`src/rtl/m_logic_serial_ctrl_pkg.sv`:
```
// rtl/m_logic_serial_ctrl_pkg.sv - shared opcodes, FSM states and width default for the serial logic sequencer
package m_logic_serial_ctrl_pkg;

    localparam int WIDTH_DEF = 16;

    localparam logic [1:0] OP_AND = 2'b00;
    localparam logic [1:0] OP_OR  = 2'b01;
    localparam logic [1:0] OP_XOR = 2'b10;
    localparam logic [1:0] OP_NOT = 2'b11;

    typedef enum logic [1:0] {
        S_IDLE = 2'b00,
        S_RUN  = 2'b01,
        S_DONE = 2'b10
    } state_e;

endpackage

```
`src/rtl/m_logic_bit.sv`:
```
// rtl/m_logic_bit.sv - shared 1-bit logic cell: library gates plus a 4:1 opcode select
module m_logic_bit
    import m_logic_serial_ctrl_pkg::*;
(
    input  logic       i_a,
    input  logic       i_b,
    input  logic [1:0] i_op,
    output logic       o_y
);

    logic y_and;
    logic y_or;
    logic y_xor;
    logic y_not;

    m_and u_and (.i_a(i_a), .i_b(i_b), .o_y(y_and));
    m_or  u_or  (.i_a(i_a), .i_b(i_b), .o_y(y_or));
    m_xor u_xor (.i_a(i_a), .i_b(i_b), .o_y(y_xor));
    m_not u_not (.i_a(i_a), .o_y(y_not));

    always_comb begin
        o_y = 1'b0;
        case (i_op)
            OP_AND: o_y = y_and;
            OP_OR:  o_y = y_or;
            OP_XOR: o_y = y_xor;
            OP_NOT: o_y = y_not;
        endcase
    end

endmodule

```
`src/rtl/m_logic_gates.sv`:
```
// rtl/m_logic_gates.sv - primitive 1-bit boolean gates of the gate-level library
module m_and (
    input  logic i_a,
    input  logic i_b,
    output logic o_y
);
    assign o_y = i_a & i_b;
endmodule

module m_or (
    input  logic i_a,
    input  logic i_b,
    output logic o_y
);
    assign o_y = i_a | i_b;
endmodule

module m_xor (
    input  logic i_a,
    input  logic i_b,
    output logic o_y
);
    assign o_y = i_a ^ i_b;
endmodule

module m_not (
    input  logic i_a,
    output logic o_y
);
    assign o_y = ~i_a;
endmodule

```
`src/rtl/m_logic_serial_ctrl.sv`:
```
// rtl/m_logic_serial_ctrl.sv - round-robin sequencer serialising two requesters through one logic cell
module m_logic_serial_ctrl
    import m_logic_serial_ctrl_pkg::*;
#(
    parameter int WIDTH = WIDTH_DEF,
    parameter int CNT_W = 4
) (
    input  logic             i_clk,
    input  logic             i_rst_n,
    input  logic             i_r0_valid,
    input  logic [1:0]       i_r0_op,
    input  logic [WIDTH-1:0] i_r0_a,
    input  logic [WIDTH-1:0] i_r0_b,
    output logic             o_r0_ready,
    input  logic             i_r1_valid,
    input  logic [1:0]       i_r1_op,
    input  logic [WIDTH-1:0] i_r1_a,
    input  logic [WIDTH-1:0] i_r1_b,
    output logic             o_r1_ready,
    output logic             o_rsp_valid,
    output logic             o_rsp_id,
    output logic [WIDTH-1:0] o_rsp_data,
    input  logic             i_rsp_ready,
    output logic             o_busy
);

    localparam logic [CNT_W-1:0] CNT_LAST = CNT_W'(WIDTH - 1);

    state_e           state_q, state_d;
    logic [CNT_W-1:0] cnt_q, cnt_d;
    logic [WIDTH-1:0] a_q, a_d;
    logic [WIDTH-1:0] b_q, b_d;
    logic [WIDTH-1:0] res_q, res_d;
    logic [1:0]       op_q, op_d;
    logic             id_q, id_d;
    logic             last_grant_q, last_grant_d;
    logic             grant0;
    logic             grant1;
    logic             cell_y;

    // last_grant_q == 1 means r1 was served last, so r0 wins a tie
    assign grant0 = i_r0_valid & (~i_r1_valid | last_grant_q);
    assign grant1 = i_r1_valid & (~i_r0_valid | ~last_grant_q);

    m_logic_bit u_cell (
        .i_a (a_q[cnt_q]),
        .i_b (b_q[cnt_q]),
        .i_op(op_q),
        .o_y (cell_y)
    );

    always_comb begin
        state_d      = state_q;
        cnt_d        = cnt_q;
        a_d          = a_q;
        b_d          = b_q;
        res_d        = res_q;
        op_d         = op_q;
        id_d         = id_q;
        last_grant_d = last_grant_q;
        o_r0_ready   = 1'b0;
        o_r1_ready   = 1'b0;
        o_rsp_valid  = 1'b0;
        o_rsp_id     = 1'b0;
        o_rsp_data   = '0;
        o_busy       = (state_q != S_IDLE);

        case (state_q)
            S_IDLE: begin
                // readies are gated by reset so nothing is offered while rst_n is low
                o_r0_ready = grant0 & i_rst_n;
                o_r1_ready = grant1 & i_rst_n;
                if (grant0 || grant1) begin
                    id_d         = grant1;
                    op_d         = grant1 ? i_r1_op : i_r0_op;
                    a_d          = grant1 ? i_r1_a : i_r0_a;
                    b_d          = grant1 ? i_r1_b : i_r0_b;
                    res_d        = '0;
                    cnt_d        = '0;
                    last_grant_d = grant1;
                    state_d      = S_RUN;
                end
            end
            S_RUN: begin
                res_d[cnt_q] = cell_y;
                cnt_d        = cnt_q + 1'b1;
                if (cnt_q == CNT_LAST) begin
                    state_d = S_DONE;
                end
            end
            S_DONE: begin
                o_rsp_valid = 1'b1;
                o_rsp_id    = id_q;
                o_rsp_data  = res_q;
                if (i_rsp_ready) begin
                    state_d = S_IDLE;
                end
            end
            default: state_d = S_IDLE;
        endcase
    end

    always_ff @(posedge i_clk or negedge i_rst_n) begin
        if (!i_rst_n) begin
            state_q      <= S_IDLE;
            cnt_q        <= '0;
            a_q          <= '0;
            b_q          <= '0;
            res_q        <= '0;
            op_q         <= '0;
            id_q         <= 1'b0;
            last_grant_q <= 1'b1;
        end else begin
            state_q      <= state_d;
            cnt_q        <= cnt_d;
            a_q          <= a_d;
            b_q          <= b_d;
            res_q        <= res_d;
            op_q         <= op_d;
            id_q         <= id_d;
            last_grant_q <= last_grant_d;
        end
    end

endmodule
```
`config.mk`:
```
export PLATFORM = asap7
export DESIGN_NAME = m_logic_serial_ctrl
export DESIGN_NICKNAME = d
export VERILOG_FILES = /design/src/rtl/m_logic_serial_ctrl_pkg.sv /design/src/rtl/m_logic_bit.sv /design/src/rtl/m_logic_gates.sv /design/src/rtl/m_logic_serial_ctrl.sv
export SDC_FILE = /design/constraint.sdc
export NUM_CORES = 1
export LEC_CHECK = 0
export ABC_AREA = 1
export BUFFER_PORTS_ARGS = -buffer_cell BUFx3_ASAP7_75t_R
export CAP_MARGIN = 25
export CORE_ASPECT_RATIO = 1.25
export CORE_MARGIN = 1
export CORE_UTILIZATION = 51
export CORNER = TC
export DETAILED_ROUTE_END_ITERATION = 8
export GPL_ROUTABILITY_DRIVEN = 0
export GPL_TIMING_DRIVEN = 0
export PLACE_DENSITY_LB_ADDON = 0.08
export SYNTH_ARGS = -nofsm -noshare
export SYNTH_HDL_FRONTEND = slang
export SYNTH_SLANG_ARGS = --single-unit
export TNS_END_PERCENT = 100
```
`constraint.sdc`:
```
# times in ps, capacitances in fF
create_clock -name i_clk -period 290 [get_ports i_clk]
set_input_delay 14.5 -clock i_clk [delete_from_list [all_inputs] [get_ports i_clk]]
set_output_delay 14.5 -clock i_clk [all_outputs]
set_load 1 [all_outputs]
```
; ---- After elaboration in Yosys (flattened, before gate mapping)
; Index checks and enable logic that the tools add are counted.
[totals]
regBits = 58
inputBits = 73
[op_classes]
add_sub_neg = 1
n_lt_le_gt_ge = 2
eq_ne = 9
muxes = 24
bitwise = 13
n_reduce_logical = 9
[ops]
columns = op, n
row1 = two-way mux 16 bit, 4
row2 = case mux 16 bit (2 select lines), 1
row3 = bitwise mux 16 bit, 1
row4 = binary-select mux 1 bit (select 4 bit), 2
row5 = two-way mux 2 bit, 4
row6 = case mux 4 bit (2 select lines), 1
row7 = two-way mux 1 bit, 7
row8 = "equality test 2 bit, second input constant", 3
row9 = "!= test 2 bit, second input constant", 3
row10 = case mux 2 bit (3 select lines), 1
row11 = AND 1 bit, 5
row12 = "< comparator 4 x 5 -> 1 bit, second input constant", 1
row13 = "adder 4 x 1 -> 4 bit, second input constant", 1
row14 = demux 1 bit (select 4 bit), 1
row15 = "equality test 2 x 1 -> 1 bit, second input constant", 2
row16 = "equality test 4 bit, second input constant", 1
row17 = "greater-or-equal comparator 4 x 1 -> 1 bit, second input constant", 1
row18 = logical NOT 2 bit, 2
row19 = two-way mux 4 bit, 1
row20 = inverter 1 bit, 4
row21 = case mux 1 bit (4 select lines), 1
row22 = AND reduction 2 bit, 2
row23 = nonzero test 2 bit, 2
row24 = bitwise OR 1 bit, 3
row25 = 4 further kinds, 4

; ---- Depth between registers and ports, before layout
; Gate-level depths: netlist of run 1.
[logic_depth]
depth_word = 6
depth_mapped = 13
mapped_depth_nobuf = 11

; ---- Modules after synthesis
; Synthesis of run 1 repeated with hierarchy kept, for this count alone.
[hier_totals]
cells_unflattened = 453
area_unflattened_um2 = 59.151
[by_module_without_submodules]
columns = mod, instances, cells_per_inst, area_each_um2
row1 = m_logic_serial_ctrl, 1, 438, 57.620
row2 = m_logic_bit, 1, 9, 0.875
row3 = m_or, 1, 3, 0.262
row4 = m_xor, 1, 1, 0.175
row5 = m_and, 1, 1, 0.146
row6 = m_not, 1, 1, 0.073

; ---- Worst setup path before layout of run 1
; No wires, ideal clock.
[synth_path]
kind = register -> register
startpoint = register cnt_q[0]
endpoint = register res_q[12]
setup_ps = 23.6
arrival_time_ps = 306.5
path_slack_ps = -40.1
stages_incl_launch_ff = 13
n_path_buf = 3
period_less_slack_ps = 330.1
path_cell_list = DFFASRHQNx1 -> BUFx12f -> BUFx3 -> NAND2x1 -> AOI21x1 -> OAI21x1 -> NAND2x1 -> NOR2x1 -> OAI21x1 -> AOI21x1 -> AOI21x1 -> BUFx6f -> AOI21x1
[synth_via]
elab_chain_cells = 6
word_cells_on_any_way = 16
classes_between = order compare (2) / mux (9) / bitwise (4) / reduce/logical (1)
[synth_rtl]
columns = element, line
row1 = from (decl), m_logic_serial_ctrl.sv:30  ; logic [CNT_W-1:0] cnt_q, cnt_d;
row2 = from (signal assigned), m_logic_serial_ctrl.sv:115  ; cnt_q <= cnt_d;
row3 = "binary-select mux 1 bit (select 4 bit), or another cell as far along", m_logic_serial_ctrl.sv:46  ; .i_a (a_q[cnt_q]),
row4 = "two-way mux 1 bit (not written as such), or another cell as far along", m_logic_serial_ctrl.sv:46
row5 = "bitwise XOR 1 bit, or another cell as far along", m_logic_gates.sv:23  ; assign o_y = i_a ^ i_b;
row6 = case mux 1 bit (4 select lines) or demux 1 bit (select 4 bit) (tied branches), "m_logic_bit.sv:23, m_logic_serial_ctrl.sv:85"
row7 = bitwise mux 16 bit *, m_logic_serial_ctrl.sv:85  ; res_d[cnt_q] = cell_y;
row8 = case mux 16 bit (2 select lines) *, m_logic_serial_ctrl.sv:68  ; case (state_q)
row9 = to (signal assigned), m_logic_serial_ctrl.sv:118  ; res_q <= res_d;
row10 = to (decl), m_logic_serial_ctrl.sv:33  ; logic [WIDTH-1:0] res_q, res_d;
; Every way passes the cells marked *; elsewhere a longest branch is shown, timed or not. The select of a mux whose other input is x is not followed.
; A chain may end at the register's enable or synchronous reset.

; ---- Final worst setup path of run 1
[layout_path]
startpoint = register cnt_q[0]
endpoint = register res_q[9]
; Same word-level chain as after synthesis.

==> results of run 1 <==
==> worst max-delay path, stage by stage, from the launching register on <==
cell and delay, ps:
DFFASRHQNx1 67, BUFx3 27, INVx4 11, BUFx12f 19
NAND2x2 10, AOI21x1 13, OAI21x1 12, NAND2x1 22
INVx2 13, NAND2x2 12, OAI21x1 11, NOR2x1 16
AOI21x1 19, BUFx3 32, AOI21x1 14
==> state kept, by name, summed over array words and instances, names as in the netlist <==
register,count
a_q,16
b_q,16
cnt_q,4
id_q,1
last_grant_q,1
op_q,2
res_q,16
state_q,2
==> cell type report <==
class                   instances  share of cell area (%)
flip-flops and latches         58                   27.81
plain buffers                  27                   3.780
tie cells                      58                   3.209
well taps                      86                   3.172
clock buffers                  16                   2.526
repair buffers                157                   17.13
inverters                      89                   5.237
multi-input cells             293                   37.14
==> cells by family (layout without fill, tap and decap cells) <==
group | count (synthesis) | count (layout)
flip-flops | 58 | 58
AO/OA/AOI/OAI | 187 | 187
buffers and inverters | 117 | 289
AND/OR/NAND/NOR | 106 | 106
other | 1 | 58
==> power groups by stage <==
stage | Clock [mW] | Combinational (mW) | Sequential [mW]
after global placement | 0 | 1.00 | 0.455
final | 0.208 | 1.16 | 0.451
after global routing | 0.218 | 1.21 | 0.458
after CTS | 0.210 | 1.14 | 0.452
after detailed placement | 0 | 1.01 | 0.457
after floorplan | 0 | 0.890 | 0.450
==> worst min path at each step <==
stage / from / to / slack [ps] / cells past startpoint
3_5_place_dp: i_rsp_ready / state_q[1] / 41 / 3
6_report: i_rst_n / b_q[5] / 2 / 3
4_1_cts: i_r0_a[7] / a_q[7] / 0.9 / 4
2_1_floorplan: i_rst_n / last_grant_q / -12 / 0
3_3_place_gp: i_rsp_ready / state_q[1] / 41 / 3
5_1_grt: i_r0_b[5] / b_q[5] / 0.07 / 4
==> through the flow <==
step	hold slack [ps]	power [mW]	cell area (µm²)	setup TNS, ps
after floorplan	-12.17	1.340	59.95	-423.9
after global placement	40.88	1.455	70.60	-1199
after detailed placement	40.59	1.469	70.60	-1328
after CTS	0.9322	1.803	77.78	-411.4
after global routing	0.07010	1.884	79.07	-588.5
final	2.089	1.815	79.07	-439.3
==> layer usage <==
metal	GRT usage [%]	up-vias	wire (µm)
M1	-	1914	-
M7	0	-	0
M6	0	0	0
M3	21.76	259	654
M4	3.667	48	127
M2	19.56	2540	427
M5	4.225	0	52
==> placed cells by master (no fill, tap or decap), drive strengths merged <==
cell type	Yosys	final
AND2	5	5
AND3	36	36
AO21	84	84
AO32	3	3
AOI21	44	44
BUF	28	200
DFFASRHQN	58	58
INV	89	89
NAND2	33	33
NOR2	29	29
OA21	35	35
OAI21	21	21
OR3	3	3
TIEHI	1	58
==> what timing repair did <==
item                       in CTS  in global routing
gates cloned                    3                  0
gates resized for setup        33                  8
pin swaps                       3                 10
setup endpoints to repair      54                 61
setup buffers                   8                  4
hold buffers                   39                 10
hold endpoints to repair       92                  8
==> implementation parameters, run 1 <==
Parameter                              Value

Timing
  Skew final    between 3 and 4 ps
  Number of setup violations in the final report    16
  Setup repair after global routing missed its margin    yes
  Final Hold Viols    0
  Final worst slack    -32.29 ps
  Post-route clock period utilization    111.1%
  Shortest clock period the worst path allows after layout    between 300 and 400 ps
  Transition time at the pin with the least slew margin    between 150 and 200 ps
  Top achievable clock speed    3103 MHz
  Number of max-slew violations in the final report    0
  Max-slew headroom at the worst pin    48.16%

Power
  Internal    ~1 mW
  Pwr dens    ~23000 mW/mm²
  Static Leak    62.04 nW
  Power share of the sequential group    approximately a quarter
  Gate power share    between 60% and 70%
  Net switching power of the design    around 0.79 mW
  Largest voltage drop on the vdd net    between 10000 and 15000 µV
  Switching power share of the total    a little over two fifths
  Clock share of power    11.5%

Synth
  Most used DFF post-synth    DFFASRHQNx1
  Count of state elements after synthesis    58
  Number of cells produced by synthesis    ~470
  Number of library cell types mapped by synthesis    23
  Fraction of the yosys area taken by sequential cells    approximately two fifths
  Cell type with the largest total area after synthesis    DFFASRHQNx1
  Library cell with the highest instance count after synthesis    INVx1
  Fraction of the mapped netlist area in compound gates    between 30% and 40%
  Adder-cell area share of the yosys netlist    0%
  Largest family of logic cells by synthesized area    compound AO/OA/AOI/OAI gates
  Cell types occupying the most area after synthesis    DFFASRHQNx1 (38%), AO21x1 (13%), AOI21x1 (8.9%)
  Most frequent cells after synthesis    INVx1 (86), AO21x1 (84), DFFASRHQNx1 (58), AOI21x1 (44), AND3x1 (36)
  Mean post-synth cell area    0.1224 µm²
  Simple-gate share of the synthesized area    between 10% and 20%
  Proportion of synthesized flip-flops having asynchronous set or reset    100.0%
  Yosys warning count    1
  Portion of synthesized cell area occupied by the leading cell type    between 30% and 40%
  Post-synthesis share of cell area spent on xor and xnor gates    0%
  Mapped cell area    between 50 and 60 µm²

Global route
  Total Routing Usage GR    slightly above 10%
  First-pass GRT wire length    2.073 mm
  Vias in the first global route    roughly 4600
  Overflow left after global routing    0
  Maximum number of pins on one net before global-route repair    a little over 50

Clock network
  Library cell used as clock root buffer    BUFx4
  CTS tree    built
  Clock transition at the registers of the reported paths    ~20 ps
  Clock sinks    58
  Source-to-sink clock delay at the later pin of the worst-skew pair    approximately 60 ps
  H-tree depth    3
  Maximum buffer depth of the clock tree    2
  Clock buffers created by TritonCTS    9

Layout
  Register cell area after layout    roughly 22 µm²
  Final layout net count    approximately 770
  Finished Layout Cells    just under 800
  Fraction of final layout cells with drive strength greater than 1    39.11%
  Final core utilization    72.07%
  Antenna cells    0
  Area growth from synthesis to layout    37.78%
  Multi-input gate area    29.36 µm²
  Layout fillers    639

Routing
  Residual antenna-violating net count after detailed routing    0
  First-pass iteration count of the detailed router    4
  Final routed wire length divided by cell count    roughly 1.6 µm
  Total via count in the routed design    between 4000 and 5000
  Vias per std cell    roughly 6
  DRC errors left    0
  First-iteration detailed-routing DRC count    39
  Total detailed-routing wirelength    about 1.3 mm

Status
  Violations in the final reports    negative setup slack
  Outcome    finished with violations

Floorplanning
  Height of the chip    13.86 µm
  Die Outline Area    159.2 µm²
  Io pins    94
  Initial core utilization    a little over half
  Floorplan row count    43
  Core outline area    approximately 110 µm²
  Width of the die    about 11 µm

Placed design
  Cell count after placement    approximately 710
  Number of buffer cells added on primary ports    93
  DP Worst Slack    -65.25 ps
  Hpwl dp    around 950 µm

Critical path
  Setup crit end    res_q[9]
  Reg-to-reg setup timing slack    -32 ps
  Reg-to-Reg Start    cnt_q[0]
  Max Fanout on Critical Path    5
  Category of the critical setup timing path    flip-flop to flip-flop
  Worst Path Required    about 330 ps
  Length in cells of the worst reg-to-reg path    14
  Startpoint type of the worst setup path    flip-flop
  Arrival time reported for the critical path endpoint    approximately 370 ps
  Nature of the critical path endpoint    flip-flop
  Crit path launch    cnt_q[0]
  Reg-to-reg endpoint    res_q[9]

Hold path
  Worst hold path type    input pin to asynchronous set/reset pin

Flow run
  Number of maximum-capacitance constraint violations    0
(Power assumes the default switching activity.)
==> run 2: changes to the inputs <==
--- a/config.mk
+++ b/config.mk
@@ -16,6 +16,7 @@
 export GPL_ROUTABILITY_DRIVEN = 0
 export GPL_TIMING_DRIVEN = 0
 export PLACE_DENSITY_LB_ADDON = 0.08
+export SETUP_SLACK_MARGIN = 50.0
 export SYNTH_ARGS = -nofsm -noshare
 export SYNTH_HDL_FRONTEND = slang
 export SYNTH_SLANG_ARGS = --single-unit
==> implementation parameters, run 2 (synthesis gave the netlist of run 1 again) <==
Parameter                              Value

Layout
  Area growth from synthesis to layout    42.50%
  Fraction of final layout cells with drive strength greater than 1    between 30% and 40%
  Largest registers    a_q (16), b_q (16), res_q (16)
  Antenna cells    0
  Commonest non-fill, non-tap cells in the layout    BUFx3 (116), AO21x1 (84), INVx1 (76), DFFASRHQNx1 (58), TIEHIx1 (58)
  Final instance area    about 82 µm²
  Most common library cell in the layout ignoring fill and taps    BUFx3
  Final layout net count    just under 800

Routing
  First-iteration detailed-routing DRC count    61
  Total detailed-routing wirelength    between 1 and 1.5 mm
  Residual antenna-violating net count after detailed routing    0
  Vias per std cell    6.096
  DRC errors left    0
  Total via count in the routed design    between 4000 and 5000
  Final routed wire length divided by cell count    around 1.8 µm
  First-pass iteration count of the detailed router    2

Critical path
  Startpoint type of the worst setup path    flip-flop
  Length in cells of the worst reg-to-reg path    11
  Crit path cell chain    BUFx3 -> NOR2x1 -> INVx1 -> AOI21x1 -> NOR2x1 -> AOI21x1 -> OAI21x1 -> NOR2x1 -> AOI21x1 -> BUFx3 -> AOI21x1
  Maximum cell stage delay along the critical path    just under 60 ps
  Category of the critical setup timing path    flip-flop to flip-flop
  Reg-to-Reg Start    cnt_q[3]
  Worst Path Required    332 ps
  Arrival time reported for the critical path endpoint    367 ps
  Max Fanout on Critical Path    8
  Nature of the critical path endpoint    flip-flop
  Reg-to-reg setup timing slack    -35 ps
  Reg-to-reg endpoint    res_q[2]
  Slowest library cell on the worst path    DFFASRHQNx1
  Most numerous cell on the critical path    AOI21x1

Power
  Net switching power of the design    0.8014 mW
  Clock share of power    8.9%
  Static Leak    a little under 70 nW
  Power share of the sequential group    between 20% and 30%
  Switching power share of the total    between 40% and 50%
  Pwr dens    between 20000 and 25000 mW/mm²
  Internal    between 1 and 1.5 mW
  Post-layout total power    roughly 1.8 mW
  Largest voltage drop on the vdd net    ~11000 µV
  Gate power share    approximately 66%

Timing
  Post-route clock period utilization    112.0%
  Smallest hold slack    2.812 ps
  Top achievable clock speed    3079 MHz
  Final worst slack    -34.82 ps
  Transition time at the pin with the least slew margin    188.3 ps
  Sum of negative setup slack    -493.0 ps
  Number of setup violations in the final report    16
  Shortest clock period the worst path allows after layout    between 300 and 400 ps
  Skew final    around 3.3 ps
  Setup repair after global routing missed its margin    yes
  Max-slew headroom at the worst pin    41.15%
  Number of max-slew violations in the final report    0
  Final Hold Viols    0

Global route
  Vias in the first global route    about 4800
  Overflow left after global routing    0
  Maximum number of pins on one net before global-route repair    a little over 60
  First-pass GRT wire length    2.252 mm
  Total Routing Usage GR    10.94%

Floorplanning
  Io pins    94
  Height of the chip    13.86 µm
  Die Outline Area    approximately 160 µm²
  Initial core utilization    around 52%
  Width of the die    approximately 11 µm
  Core outline area    between 100 and 150 µm²
  Floorplan row count    43

Status
  Violations in the final reports    negative setup slack
  Outcome    finished with violations

Clock network
  Clock buffers created by TritonCTS    9
  Library cell used as clock root buffer    BUFx4
  Source-to-sink clock delay at the later pin of the worst-skew pair    60 ps
  Clock transition at the registers of the reported paths    19 ps
  CTS tree    built
  Maximum buffer depth of the clock tree    2
  H-tree depth    3
  Clock sinks    between 50 and 60

Flow run
  Number of maximum-capacitance constraint violations    0

Placed design
  Total placed instance area    71.06 µm²
  Number of buffer cells added on primary ports    93
  Hpwl dp    about 950 µm

Hold path
  WHS Path Cells    4
  Worst hold path type    input pin to flip-flop
  Sink of the worst hold path    b_q[15]
  Hold Path Origin    i_r1_b[15]
[run 2: changes by cell type in the layout (fill, tap and decap cells not counted), moves of 2 or more]
cell,delta
BUFx2,-18
NAND2x2,-2
NAND2x1,+2
NOR2x1,+2
INVx4,+2
BUFx3,+6
BUFx4f,-2
BUFx6f,+15
BUFx10,-2
NOR2x2,-2
BUFx12f,+8
[run 2: worst max path at each step]
| stage | start | endpoint | slack (ps) | cells past startpoint |
|---|---|---|---|---|
| floorplan | cnt_q[0] | res_q[11] | -35 | 13 |
| global placement | cnt_q[0] | res_q[11] | -63 | 13 |
| detailed placement | cnt_q[0] | res_q[14] | -66 | 12 |
| CTS | cnt_q[0] | res_q[2] | -30 | 14 |
| global route | cnt_q[0] | res_q[2] | -42 | 14 |
| finish | cnt_q[3] | res_q[2] | -35 | 11 |
[run 2: layout make-up]
| cell class | count | area [µm²] |
|---|---|---|
| plain buffers | 28 | 4.243 |
| clock buffers | 13 | 1.414 |
| inverters | 89 | 4.228 |
| flip-flops and latches | 58 | 21.99 |
| fillers | 597 | 27.94 |
| repair inverters | 1 | 0.08748 |
| repair buffers | 166 | 15.66 |
| well taps | 86 | 2.508 |
| multi-input cells | 293 | 29.12 |
| tie cells | 58 | 2.537 |
[run 2: routing by layer]
metal / routed length (µm) / share of wire (%) / global-route usage (%) / vias to the layer above
M2: 453 / 32 / 21.60 / 2558
M6: 0 / 0 / 0 / 0
M7: 0 / 0 / 0 / -
M1: - / - / - / 1933
M5: 53 / 3.8 / 3.555 / 0
M4: 127 / 9.0 / 3.196 / 53
M3: 771 / 55 / 24.63 / 284
[run 2: through the flow]
stage | instances | utilization (%) | setup WS, ps
after floorplan | 526 | - | -35.49
after global placement | 705 | 64.77 | -62.51
after detailed placement | 705 | 64.77 | -65.57
after CTS | 783 | 72.70 | -30.00
after global routing | 792 | 74.54 | -41.68
final | 792 | 74.54 | -34.82
[run 2: critical path: cells and delay by family, from the launching register on]
kind / cells / cell delay [ps]
compound gates: 5 / 84
flops: 1 / 58
simple gates: 3 / 72
buf+inv: 3 / 88
[run 2: power groups by stage]
stage | clock, mW | combinational, mW | sequential (mW)
6_report | 0.163 | 1.22 | 0.452
5_1_grt | 0.172 | 1.27 | 0.457
4_1_cts | 0.164 | 1.17 | 0.452
3_5_place_dp | 0 | 1.02 | 0.457
3_3_place_gp | 0 | 1.01 | 0.456
2_1_floorplan | 0 | 0.902 | 0.450
[run 2: timing repair]
action                                  CTS  global route
resized for setup                        64            25
gates cloned                              9             3
pin swaps                                 8            30
setup buffers                            18             5
endpoints found under the hold margin    92             3
hold buffers                             38             1
endpoints found under the setup margin   76            71
==> run 3: changes to the inputs <==
--- a/config.mk
+++ b/config.mk
@@ -9,13 +9,14 @@
 export BUFFER_PORTS_ARGS = -buffer_cell BUFx3_ASAP7_75t_R
 export CAP_MARGIN = 25
 export CORE_ASPECT_RATIO = 1.25
-export CORE_MARGIN = 1
+export CORE_MARGIN = 2
 export CORE_UTILIZATION = 51
 export CORNER = TC
+export CTS_CLUSTER_SIZE = 24
 export DETAILED_ROUTE_END_ITERATION = 8
 export GPL_ROUTABILITY_DRIVEN = 0
 export GPL_TIMING_DRIVEN = 0
-export PLACE_DENSITY_LB_ADDON = 0.08
+export PLACE_DENSITY_LB_ADDON = 0.1
 export SETUP_SLACK_MARGIN = 50.0
 export SYNTH_ARGS = -nofsm -noshare
 export SYNTH_HDL_FRONTEND = slang
==> implementation parameters, run 3 (synthesis gave the netlist of run 1 again) <==
Parameter                              Value

Status
  Outcome    finished with violations
  Violations in the final reports    negative hold slack, negative setup slack

Layout
  Layout fillers    574
  Area growth from synthesis to layout    42.17%
  Finished Layout Cells    ~790
  Final core utilization    74.79%
  Final layout net count    777
  Final instance area    81.59 µm²
  Fraction of final layout cells with drive strength greater than 1    around two fifths
  Antenna cells    0
  Multi-input gate area    29.36 µm²
  Register cell area after layout    ~22 µm²
  Most common library cell in the layout ignoring fill and taps    BUFx3
  Commonest non-fill, non-tap cells in the layout    BUFx3 (108), AO21x1 (83), INVx1 (77), DFFASRHQNx1 (58), TIEHIx1 (58)
  Largest registers    a_q (16), b_q (16), res_q (16)

Critical path
  Reg-to-reg setup timing slack    -35 ps
  Length in cells of the worst reg-to-reg path    13
  Nature of the critical path endpoint    flip-flop
  Startpoint type of the worst setup path    flip-flop
  Arrival time reported for the critical path endpoint    ~380 ps
  Category of the critical setup timing path    flip-flop to flip-flop
  Worst Path Required    about 340 ps
  Max Fanout on Critical Path    10

Routing
  Total via count in the routed design    about 4900
  First-iteration detailed-routing DRC count    a little under 100
  Wire length on M3    ~750 µm
  DRC errors left    0
  M2 layer wirelength in the final routing    slightly below 500 µm
  Total detailed-routing wirelength    1.486 mm
  First-pass iteration count of the detailed router    4
  Final routed wire length divided by cell count    approximately 1.9 µm
  M4 wire length    about 160 µm
  Residual antenna-violating net count after detailed routing    0
  Vias per std cell    6.119

Timing
  Final Hold Viols    3
  Final worst slack    -34.89 ps
  Setup repair after global routing missed its margin    yes
  Max-slew headroom at the worst pin    42.22%
  Skew final    3.576 ps
  Transition time at the pin with the least slew margin    approximately 180 ps
  Smallest hold slack    -2.793 ps
  Post-route clock period utilization    112.0%
  Number of max-slew violations in the final report    0
  Number of setup violations in the final report    16
  Top achievable clock speed    3078 MHz
  Shortest clock period the worst path allows after layout    ~320 ps

Power
  Static Leak    68.82 nW
  Largest voltage drop on the vdd net    around 12000 µV
  Pwr dens    22630 mW/mm²

Clock network
  Clock sinks    58
  CTS tree    built
  Clock transition at the registers of the reported paths    19 ps
  Maximum buffer depth of the clock tree    2
  H-tree depth    3
  Source-to-sink clock delay at the later pin of the worst-skew pair    approximately 61 ps
  Library cell used as clock root buffer    BUFx4
  Clock buffers created by TritonCTS    9

Hold path
  Worst hold path type    input pin to asynchronous set/reset pin

Placed design
  Number of buffer cells added on primary ports    a little over 90
  DP Worst Slack    -64.30 ps
  Cell count after placement    705
  Hpwl dp    between 1 and 1.5 mm
  Total placed instance area    71.06 µm²

Global route
  First-pass GRT wire length    about 2.3 mm
  Overflow left after global routing    0
  Total Routing Usage GR    under 10%
  Vias in the first global route    just under 5000
  Maximum number of pins on one net before global-route repair    55

Floorplanning
  Floorplan row count    43
  Die Outline Area    about 210 µm²
  Height of the chip    ~16 µm
  Core outline area    around 110 µm²
  Initial core utilization    between 50% and 60%
  Width of the die    13.49 µm
  Io pins    94

Flow run
  Number of maximum-capacitance constraint violations    0
-- run 3: cell types whose count changed in the layout (fill, tap and decap cells not counted), sizes merged --
cell  change
INV       +1
-- run 3: metrics by stage --
stage | total power, mW | hold slack [ps] | TNS (ps)
after global routing | 1.916 | 0.1190 | -680.3
after detailed placement | 1.480 | 40.79 | -853.5
final | 1.846 | -2.793 | -468.0
after global placement | 1.465 | 40.37 | -816.5
after floorplan | 1.352 | -12.17 | -422.5
after CTS | 1.774 | 2.091 | -450.3
-- run 3: power breakdown --
group          leakage, nW  internal, mW  switching [mW]
Clock                 1.59        0.0803          0.0789
Combinational         56.9         0.566           0.667
Sequential            10.3         0.393          0.0610
Total                 68.8          1.04           0.807
-- run 3: what timing repair did --
action                                  4_1_cts  5_1_grt
resized for setup                            66       25
endpoints found under the hold margin        92        0
pin swaps                                     5       13
setup buffers                                14        8
endpoints found under the setup margin       76       71
gates cloned                                 10        3
hold buffers                                 39        0
-- run 3: worst max-delay path, stage by stage, from the launching register on --
cell and delay, ps:
DFFASRHQNx1 67, BUFx3 28, INVx4 11, BUFx6f 24, NOR2x1 15, OAI21x1 17, AOI21x1 14, NOR2x1 16
AOI21x1 17, OAI21x1 17, NOR2x1 16, AOI21x1 27, BUFx3 33, AOI21x1 12
-- run 3: path summary, 6_finish.rpt --
check,from,endpoint
max in group asynchronous,i_rst_n,res_q[15]
min in group i_clk,i_r1_b[8],b_q[8]
min,i_rst_n,res_q[14]
max,cnt_q[0],res_q[4]
max reg2reg,cnt_q[0],res_q[4]
min reg2reg,id_q,id_q
-- run 3: layout make-up --
type                       count  share of cell area (%)
timing repair inverter         2                  0.1787
sequential                    58                   26.95
buffer                        28                   5.289
inverter                      89                   5.129
timing repair buffer         165                   18.58
clock buffer                  14                   1.698
tap                           86                   3.074
multi-input combinational    293                   35.99
tie                           58                   3.109
-- run 3: per-layer routing --
| metal | share of wire (%) | track usage [%] |
|---|---|---|
| M3 | 51 | 18.04 |
| M6 | 0 | 0 |
| M4 | 11 | 3.097 |
| M2 | 33 | 16.50 |
| M7 | 0 | 0 |
| M5 | 6.1 | 4.005 |
